[src/rtl/om_pkg.sv]
// om_pkg: shared constants, state encoding and the phase normalisation helper
// for the Oerder-Meyr symbol timing controller.
package om_pkg;

    // 2^16 / (2*pi), rounded; with the fix16_13 phase this maps one full turn to 2^16.
    localparam int unsigned OM_INV_2PI    = 10430;
    localparam int unsigned OM_NORM_SHIFT = 13;
    localparam int unsigned OM_SPS_LOG2   = 2;

    // Controller states, kept as plain constants for compatibility with older blocks.
    typedef logic [1:0] om_state_t;
    localparam om_state_t IDLE  = 2'd0;
    localparam om_state_t ACQ   = 2'd1;
    localparam om_state_t TRACK = 2'd2;

    typedef enum logic {SHIFT_ACQ, SHIFT_TRK} om_shift_t;

    // Timing offset as a fraction of a symbol: -(eps * 10430) >>> 13, wrapped to 16 bits.
    function automatic logic [15:0] om_normalise(input logic signed [15:0] eps);
        logic signed [31:0] prod;
        logic signed [31:0] neg;
        prod = 32'(eps) * $signed(32'(OM_INV_2PI));
        neg  = -prod;
        return 16'(neg >>> OM_NORM_SHIFT);
    endfunction

endpackage

[src/rtl/om_tau_filter.sv]
// om_tau_filter: first-order IIR on the circle of symbol phase. The error is
// taken as a signed 16-bit wrapped difference so the filter always moves the
// short way around, and the accumulator wraps modulo one symbol.
module om_tau_filter
    import om_pkg::*;
#(
    parameter int unsigned ACQ_SHIFT = 2,
    parameter int unsigned TRK_SHIFT = 5
) (
    input  logic        clk,
    input  logic        rst_n,
    input  logic [15:0] t,
    input  logic        valid,
    input  logic        load,
    input  om_shift_t   shift_sel,
    output logic [15:0] tau
);

    localparam int unsigned AW       = 16 + TRK_SHIFT;
    localparam int unsigned ACQ_GAIN = TRK_SHIFT - ACQ_SHIFT;

    logic [AW-1:0]        acc_q;
    logic [AW-1:0]        acc_d;
    logic [AW-1:0]        step;
    logic signed [15:0]   d;
    logic signed [AW-1:0] d_ext;

    assign tau = acc_q[AW-1 -: 16];

    // Next accumulator: direct load on the first estimate, otherwise wrap-safe update.
    always_comb begin
        d     = t - tau;
        d_ext = AW'(d);
        step  = (shift_sel == SHIFT_ACQ) ? AW'(d_ext <<< ACQ_GAIN) : AW'(d_ext);
        acc_d = acc_q;
        if (load) begin
            acc_d = AW'(t) << TRK_SHIFT;
        end else if (valid) begin
            acc_d = acc_q + step;
        end
    end

    // Accumulator register.
    always_ff @(posedge clk) begin
        if (!rst_n) begin
            acc_q <= '0;
        end else begin
            acc_q <= acc_d;
        end
    end

endmodule

[src/rtl/om_timing_ctrl.sv]
// om_timing_ctrl: turns OM estimator phase into a smoothed symbol timing
// offset and drives per-window sample selection (sym_idx, mu, sym_strobe).
// Optional feature macro: OM_TIMING_SLIP_EN keeps strobe spacing within one
// sample of a symbol when the selected index wraps around the window.
module om_timing_ctrl
    import om_pkg::*;
#(
    parameter int unsigned SPS_LOG2  = OM_SPS_LOG2,
    parameter int unsigned ACQ_SHIFT = 2,
    parameter int unsigned TRK_SHIFT = 5,
    parameter int unsigned ACQ_N     = 8
) (
    input  logic                 clk,
    input  logic                 rst_n,
    input  logic                 din_valid,
    input  logic                 eps_valid,
    input  logic [15:0]          eps,
    output logic [15:0]          tau,
    output logic [SPS_LOG2-1:0]  sym_idx,
    output logic [15-SPS_LOG2:0] mu,
    output logic                 sym_strobe,
    output logic                 locked,
    output logic                 slip_fwd,
    output logic                 slip_bwd
);

    localparam int unsigned AC_W = $clog2(ACQ_N + 1);

    logic [15:0]          t_q;
    logic                 t_vld_q;
    om_state_t            state_q;
    om_state_t            state_d;
    logic [AC_W-1:0]      acq_cnt_q;
    logic [AC_W-1:0]      acq_cnt_d;
    logic [SPS_LOG2-1:0]  cnt_q;
    logic [SPS_LOG2-1:0]  sym_idx_q;
    logic [15-SPS_LOG2:0] mu_q;
    logic                 strobe_q;
    logic                 strobe_d;
    logic                 boundary;
    logic [SPS_LOG2-1:0]  new_idx;
    logic                 load;
    om_shift_t            shift_sel;

    // Stage 1: register the normalised timing offset.
    always_ff @(posedge clk) begin
        if (!rst_n) begin
            t_q     <= '0;
            t_vld_q <= 1'b0;
        end else begin
            t_vld_q <= eps_valid;
            if (eps_valid) begin
                t_q <= om_normalise(eps);
            end
        end
    end

    assign load      = t_vld_q && (state_q == IDLE);
    assign shift_sel = (state_q == TRACK) ? SHIFT_TRK : SHIFT_ACQ;

    om_tau_filter #(
        .ACQ_SHIFT (ACQ_SHIFT),
        .TRK_SHIFT (TRK_SHIFT)
    ) u_filter (
        .clk       (clk),
        .rst_n     (rst_n),
        .t         (t_q),
        .valid     (t_vld_q),
        .load      (load),
        .shift_sel (shift_sel),
        .tau       (tau)
    );

    // Acquisition sequencing: state advances in step with the filter update.
    always_comb begin
        state_d   = state_q;
        acq_cnt_d = acq_cnt_q;
        if (t_vld_q) begin
            case (state_q)
                IDLE: begin
                    state_d   = ACQ;
                    acq_cnt_d = '0;
                end
                ACQ: begin
                    acq_cnt_d = acq_cnt_q + 1'b1;
                    if (acq_cnt_q == AC_W'(ACQ_N - 1)) begin
                        state_d = TRACK;
                    end
                end
                default: ;
            endcase
        end
    end

    // State and acquisition counter registers.
    always_ff @(posedge clk) begin
        if (!rst_n) begin
            state_q   <= IDLE;
            acq_cnt_q <= '0;
        end else begin
            state_q   <= state_d;
            acq_cnt_q <= acq_cnt_d;
        end
    end

    assign boundary = din_valid && (cnt_q == '0);
    assign new_idx  = tau[15 -: SPS_LOG2];

`ifdef OM_TIMING_SLIP_EN
    localparam logic [SPS_LOG2-1:0] IDX_MAX = '1;

    logic fwd_wrap;
    logic bwd_wrap;
    logic slip_fwd_q;
    logic slip_bwd_q;

    assign fwd_wrap = boundary && (sym_idx_q == IDX_MAX) && (new_idx == '0);
    assign bwd_wrap = boundary && (sym_idx_q == '0) && (new_idx == IDX_MAX);

    // Slip pulses are reported at the boundary that applied the wrap.
    always_ff @(posedge clk) begin
        if (!rst_n) begin
            slip_fwd_q <= 1'b0;
            slip_bwd_q <= 1'b0;
        end else begin
            slip_fwd_q <= fwd_wrap && (state_q != IDLE);
            slip_bwd_q <= bwd_wrap && (state_q != IDLE);
        end
    end

    assign slip_fwd = slip_fwd_q;
    assign slip_bwd = slip_bwd_q;
`else
    assign slip_fwd = 1'b0;
    assign slip_bwd = 1'b0;
`endif

    // Strobe decision; at a boundary the freshly applied index is the one that counts.
    always_comb begin
        strobe_d = 1'b0;
        if (din_valid && (state_q != IDLE)) begin
            if (boundary) begin
`ifdef OM_TIMING_SLIP_EN
                // Forward wrap drops the cnt=0 strobe; backward wrap inserts one.
                strobe_d = ((new_idx == '0) && !fwd_wrap) || bwd_wrap;
`else
                strobe_d = (new_idx == '0);
`endif
            end else begin
                strobe_d = (cnt_q == sym_idx_q);
            end
        end
    end

    // Window counter, index application and registered strobe.
    always_ff @(posedge clk) begin
        if (!rst_n) begin
            cnt_q     <= '0;
            sym_idx_q <= '0;
            mu_q      <= '0;
            strobe_q  <= 1'b0;
        end else begin
            strobe_q <= strobe_d;
            if (din_valid) begin
                cnt_q <= cnt_q + 1'b1;
            end
            if (boundary) begin
                {sym_idx_q, mu_q} <= tau;
            end
        end
    end

    assign sym_idx    = sym_idx_q;
    assign mu         = mu_q;
    assign sym_strobe = strobe_q;
    assign locked     = (state_q == TRACK);

endmodule

[config.mk]
export PLATFORM = asap7
export DESIGN_NAME = om_timing_ctrl
export DESIGN_NICKNAME = d
export VERILOG_FILES = /design/src/rtl/om_pkg.sv /design/src/rtl/om_tau_filter.sv /design/src/rtl/om_timing_ctrl.sv
export SDC_FILE = /design/constraint.sdc
export NUM_CORES = 1
export LEC_CHECK = 0
export ABC_AREA = 1
export BUFFER_PORTS_ARGS = -buffer_cell BUFx2_ASAP7_75t_R
export CAP_MARGIN = 20
export CORE_ASPECT_RATIO = 1.5
export CORE_UTILIZATION = 55
export CORNER = WC
export CTS_CLUSTER_DIAMETER = 20
export DETAILED_ROUTE_END_ITERATION = 16
export PLACE_DENSITY = 0.75
export SLEW_MARGIN = 20
export SYNTH_ARGS = -nofsm -noshare
export SYNTH_HDL_FRONTEND = slang
export SYNTH_SLANG_ARGS = --single-unit
[constraint.sdc]
# times in ps, capacitances in fF
create_clock -name clk -period 2030 [get_ports clk]
set_clock_uncertainty 10 [all_clocks]
set_input_delay 406 -clock clk [delete_from_list [all_inputs] [get_ports clk]]
set_output_delay 406 -clock clk [all_outputs]
set_load 2 [all_outputs]
==> flow_metrics.py, run 1 <==
metrics = {
    "final_layout": {
        "insertedDiodeCount": 0,
        "drive_gt1_share_pct": 29.0,
        "final_common_cell": "INVx1",
        "layout_common_cells": "INVx1, NOR2x1, NAND2x1, AOI21x1, AO21x1",
        "stdcell_area_um2": 150,
        "fin_util_pct": 57.7,
        "nets": 1393,
        "area_growth_pct": 3.75,
        "fill_cells": 1454,
    },
    "floorplanning": {
        "fp.dieArea_um2": 333,
        "io_pins": 56,
        "core_area_um2": 260,
        "dieWidth_um": 15.2,
        "die_h_um": 21.8,
        "start_util_pct": 55.6,
        "fp-row-count": 73,
    },
    "synth": {
        "synth_cells": 1289,
        "synth_top_area_cell": "DFFHQNx1",
        "synth.top_cell.area_share_pct": 12.7,
        "synth_warnings": 1,
        "ys_seq_area_share_pct": 12.7,
        "syn_area_per_cell_um2": 0.112,
        "synthFlopType": "DFFHQNx1",
        "async_reset_ff_share_pct": 0,
        "synth-seq-cells": 63,
        "synth_area_leaders": "DFFHQNx1, FAx1, XOR2x2",
        "synthesis.area_um2": 144,
        "synth_cell_types": 41,
    },
    "routing": {
        "wl_per_cell_um": 1.82,
        "routed_via_density": 6.76,
        "wl_um": 2620,
        "dr.pass1.iters": 4,
        "antenna_left": 0,
        "drc_errors": 0,
        "num_vias": 9755,
        "detail_route.iter0.violations": 219,
    },
    "timing": {
        "tns_ps": 0,
        "drv_slew": 0,
        "tightestPinTransition_ps": 230,
        "max_freq_mhz": 661,
        "rsz0062_at_grt": "no",
        "final_hold_viol_count": 0,
        "period_share_pct": 74.5,
        "setup_viol": 0,
        "slew_headroom_pct": 28.0,
        "fin_crit_ps": 1513,
    },
    "grt": {
        "grt_max_degree": 38,
        "gr-usage-all-layers_pct": 10.1,
        "grt_overflow": 0,
        "grt_pass1_wl_um": 4390,
        "first_global_vias": 9615,
    },
    "status": {
        "status": "completed",
    },
    "clock_network": {
        "clkSinkCount": 63,
        "cts_resized": 0,
        "cts.clk_slew.worst_paths_ps": 34,
        "cts-root-buf": "BUFx4",
        "cts_max_path_buffers": 2,
        "cts_setup_buffers": 0,
        "insertion_delay_ps": 96,
        "h-tree-depth": 3,
        "cts_tree": "done",
        "postCtsHoldBufs": 0,
        "cts_inserted_buffers": 9,
    },
    "worst_hold_path": {
        "hold_path.class": "reg -> reg",
    },
    "flow_run": {
        "cap_viol_max_count": 0,
    },
    "power_and_ir_drop": {
        "peakVddDrop_mv": 1.71,
        "pwr_density_cell_mw_per_mm2": 3450,
        "power.leakage_nw": 1540,
    },
    "placed_design": {
        "detailed_place_hpwl_um": 2270,
        "dpl_cell_area_um2": 147,
        "place.gp.congestion": 0.614,
        "port_buffers": 53,
    },
    "worst_setup_path": {
        "critPathKind": "in -> reg",
        "critPathRequiredTime_ps": 2088,
        "end_kind": "flop",
        "worstPathArrival_ps": 1571,
        "path_max_fanout": 11,
        "startpoint_type": "input pin",
    },
}
[logic make-up after synthesis]
logic type | share of synthesized area [%]
buffers and inverters | 10.5
DFF | 12.7
xor gates and xnor gates | 13.7
and+or+nand+nor | 24.6
AOI/OAI and AO/OA | 26.6
other | 0.0303
adders and majority gates | 11.9
[registers in the layout, indices dropped and copies added, names as in the netlist]
name            flops
mu                 14
sym_strobe          1
state_q             2
t_vld_q             1
cnt_q               2
t_q                16
sym_idx             2
acq_cnt_q           4
u_filter.acc_q     21
[final timing paths]
check,startpoint,endpoint,slack (ps),cells past startpoint
setup / recovery,eps[4],t_q[13],517,24
hold / removal,acq_cnt_q[3],acq_cnt_q[3],95,2
setup reg to reg,u_filter.acc_q[5],u_filter.acc_q[19],1036,22
hold reg to reg,acq_cnt_q[3],acq_cnt_q[3],95,2
[through the flow]
| stage | hold WS (ps) | total power [mW] | setup WS [ps] | std cells |
|---|---|---|---|---|
| after floorplan | 91.9 | 0.461 | 518 | 1290 |
| after global placement | 91.8 | 0.489 | 437 | 1425 |
| after detailed placement | 94.9 | 0.493 | 412 | 1425 |
| after CTS | 95.4 | 0.519 | 514 | 1441 |
| after global routing | 100 | 0.543 | 470 | 1443 |
| final | 95.2 | 0.517 | 517 | 1443 |
[layout make-up]
class	instances	area, um2	area share, %
Multi-Input combinational cell	940	111	73.9
Sequential cell	63	18.4	12.3
Inverter	216	9.67	6.45
Timing Repair Buffer	60	4.49	3.00
Tap cell	146	4.26	2.84
Clock buffer	14	2.00	1.33
Clock inverter	2	0.175	0.117
Tie cell	2	0.0875	0.0584
[critical path: stages]
cell and delay (ps):
BUFx2 52, INVx1 52, FAx1 100, FAx1 116, XOR2x2 71, XOR2x2 43, XOR2x2 53, FAx1 91
INVx1 32, FAx1 77, OAI22x1 32, OA22x2 50, AO21x1 39, AND2x2 33, AO21x1 37, AO21x1 40
AO21x1 41, AO21x1 45, AO21x1 45, AOI21x1 29, NOR2x1 25, AOI21x1 23, NAND2x1 20, AOI21x1 18
[Yosys cell counts (2+ instances only)]
master,count
NAND2x1,105
AND2x2,69
INVx2,11
DFFHQNx1,63
AOI22x1,4
NOR2x2,5
MAJx2,5
OA21x2,69
OAI21x1,71
AO32x1,4
AOI21x1,96
AO221x1,3
AO22x1,2
AOI221x1,2
XNOR2x2,33
OA211x2,5
NAND2x2,7
OAI22x1,3
AND3x1,27
BUFx6f,3
NOR3x1,8
FAx1,81
BUFx4f,4
AO21x1,96
OR4x1,3
BUFx3,9
XOR2x2,89
INVx1,204
NAND3x1,19
BUFx2,53
OR2x2,2
OR3x1,10
NOR2x1,116
[routing by layer]
layer  track usage (%)  wire length, um  share of wire [%]  vias up
M7                   0                0                  0        -
M2                18.7              826                 32     5434
M5                2.63               65                2.5        2
M1                   -                -                  -     3901
M3                24.8             1560                 60      369
M6                   0                0                  0        2
M4                1.67              166                6.3       47
[power by group]
group / internal (mW) / switching (mW)
Clock: 0.0151 / 0.0112
Sequential: 0.0382 / 0.00621
Combinational: 0.217 / 0.228
Power figures use the tool's default switching activity.
==> run 2: changes to the inputs <==
Settings changed: ABC_AREA 1 to 0, PLACE_DENSITY 0.75 to 0.78.
Clock period 2030 ps to 1340 ps, I/O delays scaled along.
==> run 2 against run 1 <==
  * The run now ends with setup timing unresolved
  * Die area is 0.88% higher
  * Synthesized cell count decreased by 5.0%
  * Non-clock buffer count up 130
  * Utilization grew 3.4 points
  * Final area grew 6.4%
  * Sequential share of layout area shrank 0.72 points
  * Critical path depth is 1 lower
  * Clock power grew 28%
==> flow_metrics.py, run 2 <==
metrics = {
    "clock_network": {
        "cts-root-buf": "BUFx4",
        "clkSinkCount": 63,
        "cts.clk_slew.worst_paths_ps": 36,
        "cts_tree": "done",
        "cts_max_path_buffers": 2,
        "insertion_delay_ps": 95,
        "cts_inserted_buffers": 9,
        "h-tree-depth": 3,
    },
    "power_and_ir_drop": {
        "power_frac_seq_pct": 7.8,
        "switching_share_pct": 40.7,
        "switching_power_mw": 0.360,
        "power.leakage_nw": 1700,
        "combinationalPowerShare_pct": 88.4,
        "pwr-share-clk_pct": 3.8,
        "power_report.internal_total_mw": 0.522,
        "pwr_density_cell_mw_per_mm2": 5550,
        "peakVddDrop_mv": 2.47,
    },
    "synth": {
        "synth_warnings": 1,
        "netlist_top_cells_count": "INVx1, NAND2x1, XNOR2x2",
        "syn_area_per_cell_um2": 0.119,
        "synth_area_leaders": "DFFHQNx1, FAx1, XNOR2x2",
        "async_reset_ff_share_pct": 0,
        "synthesis.area_um2": 146,
        "synth_top_area_cell": "DFFHQNx1",
        "synth_cell_types": 52,
        "synthFlopType": "DFFHQNx1",
        "synth_cells": 1225,
        "yosysMostFrequentCell": "INVx1",
        "synth.top_cell.area_share_pct": 12.6,
        "synth-seq-cells": 63,
        "ys_seq_area_share_pct": 12.6,
    },
    "worst_setup_path": {
        "crit_chain": "BUFx12f, FAx1, FAx1, BUFx3, XNOR2x2, FAx1, FAx1, INVx1, FAx1, OR3x1, AO21x1, MAJx2, MAJx2, MAJx2, OA211x2, AO21x1, MAJx2, AO21x1, OA21x2, OR3x1, AO21x1, XOR2x2, AO32x1",
        "crit_top_cell": "FAx1",
        "startpoint_type": "input pin",
        "max_stage_delay_ps": 115,
        "worstPathArrival_ps": 1463,
        "cp_slowest_cell": "FAx1",
        "path_max_fanout": 5,
        "critPathRequiredTime_ps": 1400,
        "end_kind": "flop",
        "critPathKind": "in -> reg",
    },
    "final_layout": {
        "area_growth_pct": 9.26,
        "insertedDiodeCount": 0,
        "fill_cells": 1319,
        "final_common_cell": "INVx1",
        "largest_reg_flops": 21,
        "drive_gt1_share_pct": 50.0,
        "layout_common_cells": "INVx1, BUFx2, NAND2x1, XNOR2x2, AND2x2",
        "nets": 1419,
        "top_register": "u_filter.acc_q",
    },
    "timing": {
        "rsz0062_at_grt": "yes",
        "setup_viol": 6,
        "drv_slew": 0,
        "max_freq_mhz": 713,
        "fin_crit_ps": 1403,
        "final_hold_viol_count": 0,
        "tns_ps": -154,
        "slew_headroom_pct": 30.6,
        "period_share_pct": 105,
        "tightestPinTransition_ps": 222,
        "setup_ws_ps": -63.1,
    },
    "floorplanning": {
        "fp-row-count": 73,
        "die_h_um": 21.9,
        "io_pins": 56,
        "start_util_pct": 55.9,
        "dieWidth_um": 15.3,
        "fp.dieArea_um2": 336,
        "core_area_um2": 261,
    },
    "placed_design": {
        "detailed_place_hpwl_um": 2540,
        "dp_slack_ps": -194,
        "place.gp.congestion": 0.600,
        "port_buffers": 53,
    },
    "grt": {
        "grt_overflow": 0,
        "first_global_vias": 10200,
        "grt_max_degree": 37,
        "gr-usage-all-layers_pct": 11.0,
        "grt_pass1_wl_um": 4800,
    },
    "routing": {
        "detail_route.iter0.violations": 320,
        "routed_via_density": 7.32,
        "dr.pass1.iters": 4,
        "antenna_left": 0,
        "drc_errors": 0,
        "wl_um": 3020,
        "wl_per_cell_um": 2.05,
        "num_vias": 10700,
    },
    "status": {
        "status": "finished, violations left",
        "violations": "setup timing",
    },
    "worst_hold_path": {
        "hold_path.class": "reg -> reg",
    },
    "flow_run": {
        "cap_viol_max_count": 0,
    },
}
-- run 2: worst max-delay path, delay by kind of cell --
kind	cells	cell delay, ps
buf+inv	3	93
simple gates	2	103
compound gates	7	257
fa+ha+maj	9	648
xor+xnor	2	91
-- run 2: repair_timing --
item | in CTS | in global routing
setup buffers | 18 | 7
endpoints found under the setup margin | 8 | 9
resized for setup | 29 | 8
pin swaps | 53 | 36
hold buffers | 0 | 0
-- run 2: cells by family (layout without fill, tap and decap cells) --
logic type | after synthesis | count (layout) | synth area share, %
other | 1 | 2 | 0.0300
AO/OA/AOI/OAI | 261 | 261 | 21.7
XOR/XNOR | 149 | 149 | 16.5
buffers and inverters | 272 | 369 | 11.3
flip-flops | 63 | 63 | 12.6
AND/OR/NAND/NOR | 344 | 344 | 21.8
adder cells (fa/ha/maj) | 135 | 135 | 16.2
-- run 2: cell type report --
cell class | count | area, um2 | area share (%)
multi-input cells | 889 | 111 | 69.7
flip-flops and latches | 63 | 18.4 | 11.5
repair buffers | 190 | 15.9 | 10.0
inverters | 163 | 7.55 | 4.74
well taps | 146 | 4.26 | 2.67
clock buffers | 10 | 1.12 | 0.704
clock inverters | 6 | 1.04 | 0.649
tie cells | 2 | 0.0875 | 0.0549
-- run 2: per-stage QoR --
step           hold WS [ps]  instances  power, mW  utilization (%)  cell area [um2]
6_report               87.8       1469      0.884             61.1              159
5_1_grt                88.0       1469      0.919             61.1              159
3_5_place_dp           85.2       1432      0.834             59.2              154
2_1_floorplan          78.9       1226      0.723                -              147
4_1_cts                85.6       1465      0.879             60.9              159
3_3_place_gp           84.7       1432      0.827             59.2              154
-- run 2: final timing paths --
kind	cells past startpoint	from	endpoint	slack (ps)
setup / recovery	23	eps[10]	t_q[15]	-63
hold / removal	1	t_q[8]	t_q[8]	88
setup reg to reg	18	u_filter.acc_q[5]	u_filter.acc_q[19]	282
hold reg to reg	1	t_q[8]	t_q[8]	88
-- run 2: power groups by stage --
stage                     Combinational, mW  Clock [mW]  Sequential (mW)
after floorplan                       0.657           0           0.0651
after global placement                0.756           0           0.0704
after detailed placement              0.764           0           0.0706
after CTS                             0.777      0.0335           0.0687
after global routing                  0.815      0.0350           0.0694
final                                 0.782      0.0337           0.0689
-- run 2: routing by layer --
layer / wire (um) / track usage (%) / part of all wire (%)
M2: 852 / 19.2 / 28
M3: 1860 / 28.3 / 62
M4: 179 / 1.31 / 5.9
M5: 123 / 3.33 / 4.1
M6: 0 / 0 / 0
M7: 0 / 0 / 0
